Note: the PDK is modified. The flow below ran on ASAP7 with modified .lib files, in which the cells' delays, pin capacitances and power were randomly rescaled. The results are therefore not those of the original ASAP7. The other PDK files (.lef, .gds, wire RC) are unchanged.

$ cat config.mk
export PLATFORM = asap7
export DESIGN_NAME = bus_arbiter_2
export DESIGN_NICKNAME = d
export VERILOG_FILES = /design/src/rtl/mcu_arb_pkg.sv /design/src/rtl/arb_hold_timer.sv /design/src/rtl/bus_arbiter_2.sv
export SDC_FILE = /design/constraint.sdc
export NUM_CORES = 1
export LEC_CHECK = 0
export ABC_AREA = 0
export ABC_CLOCK_PERIOD_IN_PS = 360
export BUFFER_PORTS_ARGS = -buffer_cell BUFx2_ASAP7_75t_R
export CAP_MARGIN = 40
export CORE_AREA = 1 1 5.1 5.3
export CORNER = WC
export DETAILED_ROUTE_END_ITERATION = 8
export DIE_AREA = 0 0 6.1 6.3
export GPL_ROUTABILITY_DRIVEN = 0
export PLACE_DENSITY = 0.42
export SLEW_MARGIN = 40
export SYNTH_ARGS = -nofsm -noshare
export SYNTH_HDL_FRONTEND = slang
export SYNTH_SLANG_ARGS = --single-unit
export WC_NLDM_LIB_FILES = /design/modified/asap7sc7p5t_AO_RVT_SS_nldm_211120.lib /design/modified/asap7sc7p5t_INVBUF_RVT_SS_nldm_220122.lib /design/modified/asap7sc7p5t_OA_RVT_SS_nldm_211120.lib /design/modified/asap7sc7p5t_SIMPLE_RVT_SS_nldm_211120.lib /design/modified/asap7sc7p5t_SEQ_RVT_SS_nldm_220123.lib
$ cat constraint.sdc
# times in ps, capacitances in fF
create_clock -name Clock -period 360 [get_ports Clock]
set_input_delay 18 -clock Clock [delete_from_list [all_inputs] [get_ports Clock]]
set_output_delay 18 -clock Clock [all_outputs]
set_load 5 [all_outputs]
$ cat src/rtl/mcu_arb_pkg.sv
// Shared definitions for the MCU data-bus arbiter: FSM state encodings and master IDs.
package mcu_arb_pkg;

  typedef enum logic [1:0] {
    ARB_IDLE = 2'd0,
    ARB_OWN0 = 2'd1,
    ARB_OWN1 = 2'd2
  } arb_state_e;

  typedef enum logic {
    MASTER_0 = 1'b0,
    MASTER_1 = 1'b1
  } master_id_e;

  // Ownership state that corresponds to a given master.
  function automatic arb_state_e own_state(input master_id_e id);
    return (id == MASTER_0) ? ARB_OWN0 : ARB_OWN1;
  endfunction

endpackage : mcu_arb_pkg

$ cat src/rtl/arb_hold_timer.sv
// Saturating hold counter for the bus arbiter; flags when the current owner has used its
// last permitted cycle. Only instantiated when ARB_TIMEOUT_EN is defined.
module arb_hold_timer #(
  parameter int MaxHold = 16,
  parameter int CntBits = 5
) (
  input  logic clk,
  input  logic rst,
  input  logic active,
  output logic expired
);

  logic [CntBits-1:0] cnt_q;

  // NOTE: sequential state is updated with non-blocking assignments only, so every flop
  // samples values from before the edge regardless of block ordering.
  always_ff @(posedge clk or posedge rst) begin
    if (rst) begin
      cnt_q <= '0;
    end else if (!active) begin
      cnt_q <= '0;
    end else if (cnt_q != {CntBits{1'b1}}) begin
      cnt_q <= cnt_q + 1'b1;
    end
  end

  // The cycle in which cnt reaches MaxHold-1 is the owner's final granted cycle.
  assign expired = active && (cnt_q == CntBits'(MaxHold - 1));

endmodule : arb_hold_timer

$ cat src/rtl/bus_arbiter_2.sv
// Two-master round-robin arbiter driving Sel/Enable of the shared bus mux.
// Optional ownership timeout is enabled by defining ARB_TIMEOUT_EN.
module bus_arbiter_2
  import mcu_arb_pkg::*;
#(
  parameter int MaxHold = 16,
  parameter int CntBits = 5
) (
  input  logic Clock,
  input  logic Reset,
  input  logic Req_0,
  input  logic Req_1,
  input  logic Done,
  output logic Grant_0,
  output logic Grant_1,
  output logic Sel,
  output logic Enable
);

  arb_state_e state_q, state_d;
  master_id_e last_owner_q, last_owner_d;
  logic       sel_q, sel_d;
  logic       hold_expired;

  if (MaxHold < 1 || MaxHold > (2 ** CntBits) - 1) begin : g_bad_cfg
    $error("bus_arbiter_2: MaxHold must be in 1 .. 2**CntBits-1");
  end

`ifdef ARB_TIMEOUT_EN
  arb_hold_timer #(
    .MaxHold (MaxHold),
    .CntBits (CntBits)
  ) u_hold_timer (
    .clk     (Clock),
    .rst     (Reset),
    .active  (state_q != ARB_IDLE),
    .expired (hold_expired)
  );
`else
  assign hold_expired = 1'b0;
`endif

  // NOTE: every variable written here gets its default first, so no path can infer a latch.
  always_comb begin
    state_d      = state_q;
    last_owner_d = last_owner_q;
    sel_d        = sel_q;
    unique case (state_q)
      ARB_IDLE: begin
        if (Req_0 && Req_1) begin
          // Tie goes to whichever master did not own the bus most recently.
          state_d = (last_owner_q == MASTER_0) ? own_state(MASTER_1) : own_state(MASTER_0);
        end else if (Req_0) begin
          state_d = ARB_OWN0;
        end else if (Req_1) begin
          state_d = ARB_OWN1;
        end
        if (state_d == ARB_OWN0) sel_d = 1'b0;
        if (state_d == ARB_OWN1) sel_d = 1'b1;
      end
      ARB_OWN0: begin
        if (Done || !Req_0 || hold_expired) begin
          state_d      = ARB_IDLE;
          last_owner_d = MASTER_0;
        end
      end
      ARB_OWN1: begin
        if (Done || !Req_1 || hold_expired) begin
          state_d      = ARB_IDLE;
          last_owner_d = MASTER_1;
        end
      end
      default: state_d = ARB_IDLE;
    endcase
  end

  always_ff @(posedge Clock or posedge Reset) begin
    if (Reset) begin
      state_q      <= ARB_IDLE;
      last_owner_q <= MASTER_1;
      sel_q        <= 1'b0;
    end else begin
      state_q      <= state_d;
      last_owner_q <= last_owner_d;
      sel_q        <= sel_d;
    end
  end

  // Outputs decode flop state only; Req never reaches them combinationally.
  assign Grant_0 = (state_q == ARB_OWN0);
  assign Grant_1 = (state_q == ARB_OWN1);
  assign Sel     = sel_q;
  assign Enable  = Grant_0 | Grant_1;

endmodule : bus_arbiter_2

$ cat asap7_excerpts/config.mk
# Some lines of asap7/config.mk
# A value set with ?= is a default, which the design's own settings replace.
export DONT_USE_CELLS          = *x1p*_ASAP7* *xp*_ASAP7*
export DONT_USE_CELLS          += SDF* ICG*
export MIN_ROUTING_LAYER       ?= M2
export MIN_CLK_ROUTING_LAYER   ?= M4
export MAX_ROUTING_LAYER       ?= M7
$ cat asap7_excerpts/tech.lef
# Some lines of asap7/lef/asap7_tech_1x_201209.lef
LAYER M1
  TYPE ROUTING ;
  DIRECTION VERTICAL ;
  PITCH 0.036 ;
  WIDTH 0.018 ;
END M1
LAYER M2
  TYPE ROUTING ;
  DIRECTION HORIZONTAL ;
  WIDTH 0.018 ;
  PITCH 0.045 0.036 ;
END M2
LAYER M3
  TYPE ROUTING ;
  DIRECTION VERTICAL ;
  PITCH 0.036 ;
  WIDTH 0.018 ;
END M3
LAYER M4
  TYPE ROUTING ;
  DIRECTION HORIZONTAL ;
  PITCH 0.048 ;
  WIDTH 0.024 ;
END M4
LAYER M5
  TYPE ROUTING ;
  DIRECTION VERTICAL ;
  PITCH 0.048 ;
  WIDTH 0.024 ;
END M5
LAYER M6
  TYPE ROUTING ;
  DIRECTION HORIZONTAL ;
  PITCH 0.064 ;
  WIDTH 0.032 ;
END M6
LAYER M7
  TYPE ROUTING ;
  DIRECTION VERTICAL ;
  PITCH 0.064 ;
  WIDTH 0.032 ;
  TYPE ROUTING ;
  DIRECTION VERTICAL ;
END M7
# Some lines of asap7/lef/asap7sc7p5t_28_R_1x_220121a.lef
SITE asap7sc7p5t
  CLASS CORE ;
  SIZE 0.054 BY 0.270 ;
END asap7sc7p5t
$ cat asap7_excerpts/setRC.tcl
# Some lines of asap7/setRC.tcl
# kohm/um and fF/um, for estimates until the routed wires are extracted.
set_layer_rc -layer M2 -resistance 4.62311E-02 -capacitance 1.84542E-01
set_layer_rc -layer M3 -resistance 3.63251E-02 -capacitance 1.53955E-01
set_layer_rc -layer M4 -resistance 2.03083E-02 -capacitance 1.89434E-01
set_layer_rc -layer M5 -resistance 1.93005E-02 -capacitance 1.71593E-01
set_layer_rc -layer M6 -resistance 1.18619E-02 -capacitance 1.76146E-01
set_layer_rc -layer M7 -resistance 1.25311E-02 -capacitance 1.47030E-01
set_wire_rc -signal -resistance 3.23151E-02 -capacitance 1.73323E-01
set_wire_rc -clock -resistance 5.13971E-02 -capacitance 1.44549E-01
$ cat asap7_excerpts/modified/cells.lib
/* modified .lib: these are not the original PDK's values */
/* An excerpt, not the whole library; the values are the modified ones that the flow read. It holds,
   for a selection of cell families, the type with the most instances after synthesis of the first
   run. Some cells of the worst setup path after synthesis of the first run are included. Delay
   tables are given for some arcs of that path, cut to the rows and columns near its slews and
   loads. Where several tables fit an arc's edges, the slowest sets its delay; tables that set no
   delay on this path are left out. Further tables are examples, with their first few index points
   only. All files have the units and conditions of the first. Other cells, attributes and tables
   are omitted. */
/* /design/modified/asap7sc7p5t_AO_RVT_SS_nldm_211120.lib (modified) */
library (asap7sc7p5t_AO_RVT_SS_nldm_211120) {
  delay_model : table_lookup;
  capacitive_load_unit (1,ff);
  leakage_power_unit : "1pW";
  time_unit : "1ps";
  voltage_unit : "1V";
  nom_voltage : 0.63;
  lu_table_template (delay_template_7x7_x1) {
    variable_1 : input_net_transition;
    variable_2 : total_output_net_capacitance;
  }
  cell (AOI211x1_ASAP7_75t_R) {
    area : 0.17496;
    leakage_power () {
      value : 1783.14;
    }
    pin (Y) {
      direction : output;
      function : "(!A1 * !B * !C) + (!A2 * !B * !C)";
      timing () {
        related_pin : "A1";
        timing_sense : negative_unate;
        timing_type : combinational;
        cell_rise (delay_template_7x7_x1) {
          index_1 ("5, 10, 20");
          index_2 ("0.72, 1.44, 2.88");
          values ( \
            "15.712, 21.1978, 32.1234", \
            "16.8255, 22.3158, 33.249", \
            "18.5953, 24.1198, 35.0597" \
          );
        }
      }
    }
    pin (A1) {
      direction : input;
      capacitance : 0.890055;
    }
    pin (A2) {
      direction : input;
      capacitance : 0.986149;
    }
    pin (B) {
      direction : input;
      capacitance : 0.959536;
    }
    pin (C) {
      direction : input;
      capacitance : 1.05816;
    }
  }
}
/* /design/modified/asap7sc7p5t_INVBUF_RVT_SS_nldm_220122.lib (modified) */
library (asap7sc7p5t_INVBUF_RVT_SS_nldm_211120) {
  lu_table_template (delay_template_7x7_x1) {
    variable_1 : input_net_transition;
    variable_2 : total_output_net_capacitance;
  }
  cell (BUFx3_ASAP7_75t_R) {
    area : 0.08748;
    leakage_power () {
      value : 2489.39;
    }
    pin (Y) {
      direction : output;
      function : "A";
      timing () {
        related_pin : "A";
        timing_sense : positive_unate;
        timing_type : combinational;
        cell_rise (delay_template_7x7_x1) {
          index_1 ("5, 10, 20");
          index_2 ("1.44, 2.88, 5.76");
          values ( \
            "24.4219, 28.6876, 36.2487", \
            "26.4248, 30.6724, 38.248", \
            "30.6717, 34.8911, 42.4562" \
          );
        }
      }
    }
    pin (A) {
      direction : input;
      capacitance : 0.558322;
    }
  }
  cell (INVx1_ASAP7_75t_R) {
    area : 0.04374;
    leakage_power () {
      value : 572.798;
    }
    pin (Y) {
      direction : output;
      function : "!A";
    }
    pin (A) {
      direction : input;
      capacitance : 0.798697;
    }
  }
  cell (INVx4_ASAP7_75t_R) {
    area : 0.08748;
    pin (Y) {
      direction : output;
      function : "!A";
      timing () {
        related_pin : "A";
        timing_sense : negative_unate;
        timing_type : combinational;
        cell_fall (delay_template_7x7_x1) {
          index_1 ("80, 160, 320");
          index_2 ("2.88, 5.76");
          values ( \
            "31.0465, 41.8774", \
            "41.754, 56.8006", \
            "55.8832, 77.2624" \
          );
        }
      }
    }
    pin (A) {
      direction : input;
      capacitance : 2.9959;
    }
  }
}
/* /design/modified/asap7sc7p5t_OA_RVT_SS_nldm_211120.lib (modified) */
library (asap7sc7p5t_OA_RVT_SS_nldm_211120) {
  lu_table_template (delay_template_7x7_x1) {
    variable_1 : input_net_transition;
    variable_2 : total_output_net_capacitance;
  }
  cell (OA211x2_ASAP7_75t_R) {
    area : 0.11664;
    leakage_power () {
      value : 2222.27;
    }
    pin (Y) {
      direction : output;
      function : "(A1 * B * C) + (A2 * B * C)";
      timing () {
        related_pin : "C";
        timing_sense : positive_unate;
        timing_type : combinational;
        when : "(A1 * A2 * B)";
        cell_fall (delay_template_7x7_x1) {
          index_1 ("40, 80");
          index_2 ("1.44, 2.88");
          values ( \
            "101.518, 110.903", \
            "124.104, 133.37" \
          );
        }
      }
    }
    pin (A1) {
      direction : input;
      capacitance : 0.515871;
    }
    pin (A2) {
      direction : input;
      capacitance : 0.548799;
    }
    pin (B) {
      direction : input;
      capacitance : 0.416034;
    }
    pin (C) {
      direction : input;
      capacitance : 0.427678;
    }
  }
}
/* /design/modified/asap7sc7p5t_SIMPLE_RVT_SS_nldm_211120.lib (modified) */
library (asap7sc7p5t_SIMPLE_RVT_SS_nldm_211120) {
  lu_table_template (delay_template_7x7_x1) {
    variable_1 : input_net_transition;
    variable_2 : total_output_net_capacitance;
  }
  power_lut_template (power_template_7x7_x1) {
    variable_1 : input_transition_time;
    variable_2 : total_output_net_capacitance;
  }
  cell (AND3x1_ASAP7_75t_R) {
    area : 0.08748;
    leakage_power () {
      value : 1191.16;
    }
    pin (Y) {
      direction : output;
      function : "(A * B * C)";
      timing () {
        related_pin : "A";
        timing_sense : positive_unate;
        timing_type : combinational;
        cell_rise (delay_template_7x7_x1) {
          index_1 ("5, 10, 20");
          index_2 ("0.72, 1.44, 2.88");
          values ( \
            "32.6866, 38.6328, 48.9485", \
            "33.9204, 39.8316, 50.1768", \
            "36.7486, 42.6771, 53.0151" \
          );
        }
      }
      internal_power () {
        related_pin : "C";
        rise_power (power_template_7x7_x1) {
          index_1 ("5, 10");
          index_2 ("0.72, 1.44");
          values ( \
            "0.0977329, 0.101365", \
            "0.0954005, 0.0989516" \
          );
        }
      }
    }
    pin (A) {
      direction : input;
      capacitance : 0.609021;
    }
    pin (B) {
      direction : input;
      capacitance : 0.567358;
    }
    pin (C) {
      direction : input;
      capacitance : 0.566481;
    }
  }
  cell (NAND2x1_ASAP7_75t_R) {
    area : 0.08748;
    leakage_power () {
      value : 1560.45;
    }
    pin (Y) {
      direction : output;
      function : "(!A) + (!B)";
      timing () {
        related_pin : "A";
        timing_sense : negative_unate;
        timing_type : combinational;
        cell_rise (delay_template_7x7_x1) {
          index_1 ("5, 10, 20");
          index_2 ("0.72, 1.44, 2.88");
          values ( \
            "21.4366, 28.2339, 41.542", \
            "23.7912, 30.6469, 44.0102", \
            "28.8575, 35.6715, 49.0353" \
          );
        }
      }
    }
    pin (A) {
      direction : input;
      capacitance : 1.23936;
    }
    pin (B) {
      direction : input;
      capacitance : 1.23875;
    }
  }
  cell (NOR3x2_ASAP7_75t_R) {
    area : 0.2916;
    leakage_power () {
      value : 2941.91;
    }
    pin (Y) {
      direction : output;
      function : "(!A * !B * !C)";
      timing () {
        related_pin : "A";
        timing_sense : negative_unate;
        timing_type : combinational;
        cell_rise (delay_template_7x7_x1) {
          index_1 ("40, 80");
          index_2 ("1.44, 2.88, 5.76");
          values ( \
            "26.583, 34.077, 46.415", \
            "31.8009, 41.5063, 57.8802" \
          );
        }
      }
      internal_power () {
        related_pin : "C";
        rise_power (power_template_7x7_x1) {
          index_1 ("5, 10, 20");
          index_2 ("1.44, 2.88, 5.76");
          values ( \
            "0.851567, 0.852712, 0.853499", \
            "0.850473, 0.852172, 0.853618", \
            "0.846604, 0.849146, 0.851068" \
          );
        }
      }
    }
    pin (A) {
      direction : input;
      capacitance : 2.3282;
    }
    pin (B) {
      direction : input;
      capacitance : 2.26621;
    }
    pin (C) {
      direction : input;
      capacitance : 2.0834;
    }
  }
  cell (OR2x2_ASAP7_75t_R) {
    area : 0.08748;
    leakage_power () {
      value : 2118.59;
    }
    pin (Y) {
      direction : output;
      function : "(A) + (B)";
      timing () {
        related_pin : "A";
        timing_sense : positive_unate;
        timing_type : combinational;
        cell_rise (delay_template_7x7_x1) {
          index_1 ("5, 10, 20");
          index_2 ("1.44, 2.88, 5.76");
          values ( \
            "34.1911, 41.1458, 53.7334", \
            "36.6592, 43.6074, 56.2346", \
            "41.3359, 48.2661, 60.863" \
          );
        }
      }
    }
    pin (A) {
      direction : input;
      capacitance : 0.439922;
    }
    pin (B) {
      direction : input;
      capacitance : 0.452744;
    }
  }
  cell (TIEHIx1_ASAP7_75t_R) {
    area : 0.04374;
    leakage_power () {
      value : 1.70407;
    }
    pin (H) {
      direction : output;
      function : "1";
    }
  }
}
/* /design/modified/asap7sc7p5t_SEQ_RVT_SS_nldm_220123.lib (modified) */
library (asap7sc7p5t_SEQ_RVT_SS_nldm_220123) {
  lu_table_template (delay_template_7x7) {
    variable_1 : input_net_transition;
    variable_2 : total_output_net_capacitance;
  }
  power_lut_template (passive_power_template_7x1) {
    variable_1 : input_transition_time;
  }
  cell (DFFASRHQNx1_ASAP7_75t_R) {
    area : 0.37908;
    leakage_power () {
      value : 5085.58;
    }
    pin (QN) {
      direction : output;
      function : "IQN";
      timing () {
        related_pin : "CLK";
        timing_sense : non_unate;
        timing_type : rising_edge;
        cell_rise (delay_template_7x7) {
          index_1 ("5, 10");
          index_2 ("1.44, 2.88, 5.76");
          values ( \
            "108.604, 126.132, 155.141", \
            "111.018, 128.54, 157.548" \
          );
        }
      }
    }
    pin (CLK) {
      direction : input;
      capacitance : 0.564177;
      internal_power () {
        when : "(!D * !RESETN * !SETN * !QN)";
        rise_power (passive_power_template_7x1) {
          index_1 ("5, 10, 20");
          values ( \
            "0.299298, 0.297081, 0.29357" \
          );
        }
      }
    }
    pin (D) {
      direction : input;
      capacitance : 0.686154;
    }
    pin (RESETN) {
      direction : input;
      capacitance : 0.915233;
    }
    pin (SETN) {
      direction : input;
      capacitance : 1.33433;
    }
    ff (IQN,IQNN) {
      clear : "!SETN";
      clocked_on : "CLK";
      next_state : "!D";
      preset : "!RESETN";
    }
  }
}
The following results are with the modified .lib, not the original.
# Use of the excerpt's cells after synthesis of the first run
# synth_cells_by_type
cell_type,n,area_um2
DFFASRHQNx1,4,1.516
INVx1,4,0.175
AND3x1,3,0.262
OA211x2,2,0.233
NOR3x2,1,0.292
AOI211x1,1,0.175
BUFx3,1,0.087
INVx4,1,0.087
NAND2x1,1,0.087
OR2x2,1,0.087
TIEHIx1,1,0.044
other types (5),6,0.612
all cells,26,3.660

# Slew, load and delay along the worst setup path after synthesis of the first run
# Ideal clock, no wire load.
# synth_launch
path_type,register to register
launch_clk_at_ps,0.0
# synth_path_arcs
cell_type,pins,edge_in_out,input_transition_ps,load_cap_fF,cell_delay_ps
DFFASRHQNx1,CLK->QN,rise->rise,0.0,4.60,141.0
INVx4,A->Y,rise->fall,110.8,3.94,39.7
OA211x2,C->Y,fall->fall,44.4,2.32,109.7
NOR3x2,A->Y,fall->rise,43.6,0.69,23.0
# synth_capture
arrival_time_ps,313.5
t_required_ps,308.6
slack_ps,-4.9

The following results are with the modified .lib, not the original.
==> results.json, run 1 <==
{
  "layout_commonest_cell": "BUFx2",
  "post_synth_main_area_contributors": "DFFASRHQNx1 41%, NOR3x2 8.0%, AND3x1 7.2%",
  "total_power_mw": 0.0807,
  "design.final.nets": 54,
  "num_io_pins": 9,
  "layout.cell_area.non_filler_um2": 6.07,
  "first_iter_violations": 1,
  "grt_util_overall_pct": 3.00,
  "pre_cts_ws_ps": -3.42,
  "violations": "negative setup slack",
  "multi_input_area_um2": 1.75,
  "detailedRoute.firstPassIterationCount": 2,
  "unrepaired_setup_endpoints_after_global_routing": "true",
  "chipWidth_um": 6.10,
  "ys_types": 16,
  "max-clock-path-buffers": 2,
  "cp-start-kind": "flip-flop",
  "clock_latency_of_the_later_clocked_register_in_the_worst_skew_pair_ps": 59,
  "end_kind": "output port",
  "grt_max_degree": 6,
  "globalRoute.busiestLayer": "M3",
  "slew_viol_final": 0,
  "syn-instance-count": 26,
  "synth_top_cell_by_area": "DFFASRHQNx1",
  "globalRoutem4Util_pct": 2.06,
  "synth_sequential_area_ratio_pct": 41.4,
  "layout-drive-gt1-share_pct": 59.6,
  "antenna-diode-count": 0,
  "timing.final.ws_setup_ps": -16.6,
  "clock_skew_ps": 2.62,
  "cts_root_buffer": "BUFx2",
  "final_hold_viol_count": 0,
  "avgViaCountPerCell": 4.00,
  "place.detailed.hpwl_um": 62.8,
  "worst_slew_margin_rel_pct": 67.8,
  "timing.max_cap.violations": 0,
  "cts_htree_levels": 1,
  "relative_area_change_from_synthesis_to_final_layout_pct": 65.7,
  "globalRoutem2Util_pct": 4.84,
  "clock_sink_count": 4,
  "timing_worst_slew_pin_value_ps": 103,
  "cts_buffers": 3,
  "crit_path_max_incr_delay_ps": 149,
  "critical_path.slowest_cell": "DFFASRHQNx1",
  "timing.final.setup_violations": 2,
  "power_per_cell_area_nw_per_um2": 13300,
  "detailroute.via_count": 308,
  "gr-total-overflow": 0,
  "ant_nets": 0,
  "rows": 15,
  "clk_transition_reported_paths_ps": 19,
  "place_area_um2": 5.42,
  "layout.area.seq_um2": 1.52,
  "final.period_utilization_pct": 105,
  "cts_tree": "built",
  "crit_required_ps": 342,
  "power.leakage_nw": 54.1,
  "floorplan.initialDensity_pct": 22.3,
  "cp_data_arrival_time_ps": 359,
  "global_route.usage.m3_pct": 5.61,
  "avgSynthCellArea_um2": 0.141,
  "filler_cell_count": 94,
  "worst_hold_path_type": "in -> async",
  "ys_seq_elements": 4,
  "grt_first_pass_wirelength_um": 131,
  "worst-path-max-fanout": 3,
  "die_y_um": 6.30,
  "remaining_drc_errors": 0,
  "worst-setup-path-type": "reg -> out",
  "fp.coreArea_um2": 16.4,
  "outcome": "complete, but fails checks",
  "achievable-frequency_mhz": 2660,
  "peakVddDrop_uv": 2630,
  "mappedNetlistArea_um2": 3.66,
  "drt_total_wl_um": 76,
  "ys_warn_count": 1,
  "routedWlPerCell_um": 0.987,
  "most-common-layout-cells": "12 x BUFx2, 7 x BUFx3, 4 x DFFASRHQNx1, 4 x TIEHIx1, 4 x INVx1",
  "vias_in_the_first_global_route": 321,
  "port_buffers": 8,
  "crit_chain": "INVx4 > NOR2x1 > OR2x2 > BUFx3",
  "period_minus_slack_ps": 377,
  "total_die_area_um2": 38.4,
  "yosysTopAreaCellShare_pct": 41.4
}
critical path, delay by kind of cell, from the launching register on:
kind / cells / cell delay, ps
DFF: 1 / 149
buffers and inverters: 2 / 73
and+or+nand+nor: 2 / 77
per-stage QoR:
stage / setup TNS (ps) / util [%] / hold WS [ps] / cells
global placement: 0 / 33.1 / 42.3 / 69
detailed placement: -3.42 / 33.1 / 44.0 / 69
floorplan: -0.179 / - / 4.66 / 29
CTS: -35.3 / 37.0 / 0.990 / 77
finish: -30.2 / 37.0 / 2.67 / 77
global route: -48.1 / 37.0 / 3.58 / 77
synthesized netlist by cell type:
library cell,count
NAND2x1,1
NOR2x1,1
AND3x1,3
BUFx3,1
OA22x2,1
AOI211x1,1
AND2x2,1
DFFASRHQNx1,4
NOR3x2,1
INVx1,4
INVx4,1
TIEHIx1,1
OA21x2,2
AO21x1,1
OR2x2,1
OA211x2,2
layer usage:
layer | share of wire [%] | up-vias | routed length, um
M7 | 0 | - | 0
M5 | 6.6 | 0 | 5
M3 | 50 | 12 | 38
M6 | 0 | 0 | 0
M4 | 9.2 | 10 | 7
M1 | - | 123 | -
M2 | 33 | 163 | 25
where the power goes:
group | switching [mW] | internal, mW | leakage, nW
clock network | 0.00462 | 0.00997 | 2.49
logic | 0.0178 | 0.0239 | 39.9
registers | 0.00347 | 0.0209 | 11.7
timing repair:
action,CTS,global route
gates resized for setup,1,0
endpoints found under the setup margin,4,2
setup buffers,3,0
hold buffers,2,0
endpoints found under the hold margin,5,0
cells by family (layout without fill, tap and decap cells):
family | count (synthesis) | after routing | synth area share [%]
AOI/OAI and AO/OA | 7 | 7 | 23.1
DFF | 4 | 4 | 41.4
and+or+nand+nor | 8 | 8 | 24.7
other | 1 | 4 | 1.20
buffers and inverters | 6 | 24 | 9.56
area by class of cell:
class / instances / share of cell area (%)
multi-input combinational: 15 / 28.8
sequential: 4 / 25.0
timing repair buffer: 16 / 20.9
tap: 30 / 14.4
inverter: 5 / 4.33
clock buffer: 3 / 3.61
tie: 4 / 2.88
final timing paths:
check	from	end	slack (ps)	cells after the start
worst max-delay path	state_q[0]	Enable	-17	4
worst min-delay path	Reset	state_q[1]	3	3
worst max register to register	state_q[0]	last_owner_q	-14	4
worst min register to register	Sel	Sel	158	2
max in group asynchronous	Reset	last_owner_q	281	3
min in group Clock	Done	state_q[0]	5	3
registers in the layout (all words and copies together) (netlist names):
name	cells
Sel	1
last_owner_q	1
state_q	2
No activity file was read; power rests on OpenSTA's default activity.
==> inputs of run 2 (changes only) <==
--- a/config.mk
+++ b/config.mk
@@ -6,7 +6,7 @@
 export NUM_CORES = 1
 export LEC_CHECK = 0
 export ABC_AREA = 0
-export ABC_CLOCK_PERIOD_IN_PS = 360
+export ABC_CLOCK_PERIOD_IN_PS = 390
 export BUFFER_PORTS_ARGS = -buffer_cell BUFx2_ASAP7_75t_R
 export CAP_MARGIN = 40
 export CORE_AREA = 1 1 5.1 5.3
@@ -14,7 +14,7 @@
 export DETAILED_ROUTE_END_ITERATION = 8
 export DIE_AREA = 0 0 6.1 6.3
 export GPL_ROUTABILITY_DRIVEN = 0
-export PLACE_DENSITY = 0.42
+export PLACE_DENSITY = 0.41
 export SLEW_MARGIN = 40
 export SYNTH_ARGS = -nofsm -noshare
 export SYNTH_HDL_FRONTEND = slang
==> constraint.sdc (replaced) <==
# times in ps, capacitances in fF
create_clock -name Clock -period 390 [get_ports Clock]
set_input_delay 19.5 -clock Clock [delete_from_list [all_inputs] [get_ports Clock]]
set_output_delay 19.5 -clock Clock [all_outputs]
set_load 5 [all_outputs]
The following results are with the modified .lib, not the original.
==> run 2 against run 1 <==
Effect of this change: the flow now finishes without violations; wire length fell by 16%; clock skew rose by 0.11 ps; largest power group unchanged; largest cell class unchanged; combinational power fell by 11%.
==> results.json, run 2 (synthesis gave the netlist of run 1 again) <==
{
  "num_io_pins": 9,
  "cts_tree": "built",
  "clk_transition_reported_paths_ps": 18,
  "relative_area_change_from_synthesis_to_final_layout_pct": 63.3,
  "detailroute.via_count": 289,
  "floorplan.initialDensity_pct": 22.3,
  "largest_register_ffs": 2,
  "timing_worst_slew_pin_value_ps": 97.8,
  "cts_buffers": 3,
  "crit_chain": "INVx4 > BUFx3 > OA211x2 > NOR3x2",
  "routedWlPerCell_um": 0.842,
  "avgViaCountPerCell": 3.80,
  "worst-path-max-fanout": 3,
  "final.period_utilization_pct": 96.6,
  "most-common-layout-cells": "12 x BUFx2, 6 x BUFx3, 4 x DFFASRHQNx1, 4 x TIEHIx1, 4 x INVx1",
  "clock_skew_ps": 2.72,
  "pre_cts_ws_ps": 14.9,
  "place.detailed.hpwl_um": 54.9,
  "period_minus_slack_ps": 377,
  "chipWidth_um": 6.10,
  "total_power_mw": 0.0730,
  "regMostFlops": "state_q",
  "timing.final.setup_violations": 0,
  "design.final.nets": 53,
  "gr-total-overflow": 0,
  "die_y_um": 6.30,
  "crit_path_max_incr_delay_ps": 141,
  "achievable-frequency_mhz": 2660,
  "critical_path.slowest_cell": "DFFASRHQNx1",
  "max-clock-path-buffers": 2,
  "remaining_drc_errors": 0,
  "cp_data_arrival_time_ps": 391,
  "outcome": "complete, no violations",
  "worst_slew_margin_rel_pct": 69.4,
  "peakVddDrop_uv": 2490,
  "clock_latency_of_the_later_clocked_register_in_the_worst_skew_pair_ps": 58,
  "grt_util_overall_pct": 2.64,
  "final_hold_viol_count": 0,
  "cts_root_buffer": "BUFx2",
  "power.leakage_nw": 52.8,
  "cp-start-kind": "flip-flop",
  "timing.setup.tns_ps": 0,
  "ant_nets": 0,
  "slew_viol_final": 0,
  "worst_hold_path_type": "in -> async",
  "detailedRoute.firstPassIterationCount": 2,
  "port_buffers": 8,
  "worst-setup-path-type": "reg -> reg",
  "end_kind": "flip-flop",
  "grt_max_degree": 6,
  "layout-drive-gt1-share_pct": 58.7,
  "drt_total_wl_um": 64,
  "final_util_pct": 36.4,
  "timing.final.ws_setup_ps": 13.4,
  "rows": 15,
  "fp.coreArea_um2": 16.4,
  "crit_required_ps": 404,
  "unrepaired_setup_endpoints_after_global_routing": "true",
  "hold_ws_ps": 2.06,
  "clock_sink_count": 4,
  "first_iter_violations": 3,
  "vias_in_the_first_global_route": 316,
  "layout_commonest_cell": "BUFx2",
  "grt_first_pass_wirelength_um": 120,
  "timing.max_cap.violations": 0,
  "total_die_area_um2": 38.4,
  "power_per_cell_area_nw_per_um2": 12200,
  "cts_htree_levels": 1,
  "antenna-diode-count": 0
}
[run 2: cell types whose count changed in the layout (fill, tap and decap cells not counted), sizes merged]
cell,delta
BUF,-1
[run 2: layout make-up]
type	instances	area, um^2
clock buffer	3	0.219
timing repair buffer	15	1.18
sequential	4	1.52
tap	30	0.875
multi-input combinational	15	1.75
inverter	5	0.262
fill	103	10.4
tie	4	0.175
[run 2: routing by layer]
layer	vias up	wire [um]	GRT usage [%]
M7	-	0	0
M6	0	0	0
M5	0	2	1.20
M4	2	7	2.87
M3	18	27	4.23
M2	148	26	5.05
M1	121	-	-
[run 2: repair_timing]
action / 4_1_cts / 5_1_grt
endpoints found under the hold margin: 5 / 0
setup endpoints to repair: 1 / 1
resized for setup: 0 / 1
setup buffers: 3 / 0
hold buffers: 2 / 0
[run 2: worst paths after layout]
check / startpoint / to / slack, ps / depth (start not counted)
max in group asynchronous: Reset / last_owner_q / 315 / 3
min in group Clock: Done / state_q[0] / 7 / 3
min: Reset / state_q[0] / 2 / 3
min reg2reg: Sel / Sel / 158 / 2
max reg2reg: state_q[0] / last_owner_q / 13 / 4
max: state_q[0] / last_owner_q / 13 / 4
[run 2: report_power, final]
group,switching (mW),internal [mW],total (mW),leakage (nW)
registers,0.00322,0.0193,0.0225,11.7
clock network,0.00406,0.00920,0.0133,2.49
logic,0.0161,0.0211,0.0372,38.6
[run 2: through the flow]
| stage | instances | instance area, um^2 |
|---|---|---|
| 2_1_floorplan | 29 | 3.79 |
| 3_5_place_dp | 68 | 5.34 |
| 4_1_cts | 76 | 5.96 |
| 6_report | 76 | 5.98 |
| 3_3_place_gp | 68 | 5.34 |
| 5_1_grt | 76 | 5.98 |
[run 2: critical path, delay by kind of cell (launching register included)]
kind                   cells  cell delay, ps
AO/OA/AOI/OAI              1              95
buffers and inverters      2              71
flip-flops                 1             141
AND/OR/NAND/NOR            1              24
==> inputs of run 3 (changes only) <==
--- a/config.mk
+++ b/config.mk
@@ -9,10 +9,10 @@
 export ABC_CLOCK_PERIOD_IN_PS = 390
 export BUFFER_PORTS_ARGS = -buffer_cell BUFx2_ASAP7_75t_R
 export CAP_MARGIN = 40
-export CORE_AREA = 1 1 5.1 5.3
+export CORE_AREA = 2 2 6.1 6.3
 export CORNER = WC
 export DETAILED_ROUTE_END_ITERATION = 8
-export DIE_AREA = 0 0 6.1 6.3
+export DIE_AREA = 0 0 8.1 8.3
 export GPL_ROUTABILITY_DRIVEN = 0
 export PLACE_DENSITY = 0.41
 export SLEW_MARGIN = 40
The following results are with the modified .lib, not the original.
==> run 3 against run 2 <==
Effect of this change: final cell count unchanged; clock power about the same; register-to-register slack better by 4 ps; worst hold slack worse by 1.2 ps; design area unchanged; clock skew up 0.16 ps; maximum frequency down 0.51%; highest routed layer unchanged; critical path type is now reg -> out; clock-buffer cell count unchanged; non-clock buffer count unchanged; worst setup slack worse by 1.9 ps; sequential power about the same; largest cell class unchanged; critical endpoint is now Enable.
==> results.json, run 3 (synthesis gave the netlist of run 1 again) <==
{
  "worst-path-max-fanout": 3,
  "register_to_register_path_setup_slack_ps": 17,
  "rows": 15,
  "layout_commonest_cell": "BUFx2",
  "power.leakage_nw": 52.8,
  "rr_endpoint": "last_owner_q",
  "most-common-layout-cells": "12 x BUFx2, 6 x BUFx3, 4 x DFFASRHQNx1, 4 x TIEHIx1, 4 x INVx1",
  "gr-total-overflow": 0,
  "timing.final.setup_violations": 0,
  "grt_util_overall_pct": 1.65,
  "timing.setup.tns_ps": 0,
  "end_kind": "output port",
  "total_die_area_um2": 67.2,
  "floorplan.initialDensity_pct": 22.6,
  "cts_htree_levels": 1,
  "final.period_utilization_pct": 97.1,
  "cp_data_arrival_time_ps": 359,
  "drt_total_wl_um": 81,
  "cts_buffers": 3,
  "cts_tree": "built",
  "hold_ws_ps": 0.849,
  "peakVddDrop_uv": 2260,
  "worst_hold_path_type": "in -> async",
  "clock_skew_ps": 2.88,
  "grt_max_degree": 6,
  "cts_root_buffer": "BUFx2",
  "crit_required_ps": 371,
  "layout-drive-gt1-share_pct": 58.7,
  "final_util_pct": 36.9,
  "ant_nets": 0,
  "die_y_um": 8.30,
  "unrepaired_setup_endpoints_after_global_routing": "false",
  "regMostFlops": "state_q",
  "period_minus_slack_ps": 379,
  "antenna-diode-count": 0,
  "clock_sink_count": 4,
  "rr_startpoint": "state_q[0]",
  "design.final.nets": 53,
  "clk_transition_reported_paths_ps": 20,
  "first_iter_violations": 1,
  "vias_in_the_first_global_route": 295,
  "avgViaCountPerCell": 3.95,
  "r2r.worst_path.cells": 4,
  "remaining_drc_errors": 0,
  "power_per_cell_area_nw_per_um2": 12300,
  "timing_worst_slew_pin_value_ps": 98.4,
  "place.detailed.hpwl_um": 69.8,
  "grt_first_pass_wirelength_um": 127,
  "fp.coreArea_um2": 16.2,
  "cp-start-kind": "flip-flop",
  "outcome": "complete, no violations",
  "routedWlPerCell_um": 1.07,
  "largest_register_ffs": 2,
  "slew_viol_final": 0,
  "detailedRoute.firstPassIterationCount": 2,
  "relative_area_change_from_synthesis_to_final_layout_pct": 63.3,
  "place_area_um2": 5.34,
  "clock_latency_of_the_later_clocked_register_in_the_worst_skew_pair_ps": 59,
  "max-clock-path-buffers": 2,
  "detailroute.via_count": 300,
  "worst-setup-path-type": "reg -> out",
  "chipWidth_um": 8.10,
  "layout.cell_area.non_filler_um2": 5.98,
  "timing.max_cap.violations": 0,
  "worst_slew_margin_rel_pct": 69.2,
  "total_power_mw": 0.0735,
  "achievable-frequency_mhz": 2640,
  "port_buffers": 8,
  "final_hold_viol_count": 0,
  "num_io_pins": 9,
  "cp-startpoint": "state_q[0]"
}
run 3: cell counts in the layout (fill, tap and decap cells not counted):
Identical to the previous run, type by type.
run 3: final cells by class:
class	instances	area, um^2
clock buffers	3	0.219
fillers	92	10.2
inverters	5	0.262
repair buffers	15	1.18
flip-flops and latches	4	1.52
multi-input cells	15	1.75
well taps	30	0.875
tie cells	4	0.175
run 3: where the power goes:
group | switching [mW] | internal [mW]
logic | 0.0162 | 0.0211
clock network | 0.00442 | 0.00922
registers | 0.00321 | 0.0193
total | 0.0239 | 0.0496
run 3: metal layers:
| layer | wire length, um | global-route usage (%) |
|---|---|---|
| M6 | 0 | 0 |
| M2 | 29 | 2.75 |
| M5 | 10 | 2.36 |
| M7 | 0 | 0 |
| M4 | 7 | 0.600 |
| M3 | 33 | 2.65 |
run 3: what timing repair did:
action	4_1_cts	5_1_grt
setup endpoints to repair	1	1
gates cloned	0	0
endpoints found under the hold margin	5	0
resized for setup	0	1
setup buffers	3	0
hold buffers	2	0
run 3: metrics by stage:
stage	worst slack, ps	instances
CTS	1.61	76
detailed placement	14.8	68
global placement	15.8	68
global route	3.24	76
floorplan	25.1	29
finish	11.4	76
run 3: how the worst max path moves through the flow:
stage / to / slack [ps] / depth (start not counted)
floorplan: last_owner_q / 25 / 3
global placement: last_owner_q / 16 / 3
detailed placement: last_owner_q / 15 / 3
CTS: Enable / 2 / 4
global route: Enable / 3 / 4
finish: Enable / 11 / 4
run 3: critical path: stages (launching register included):
cell         delay (ps)
DFFASRHQNx1         150
INVx4                32
NOR2x1               27
OR2x2                49
BUFx3                42
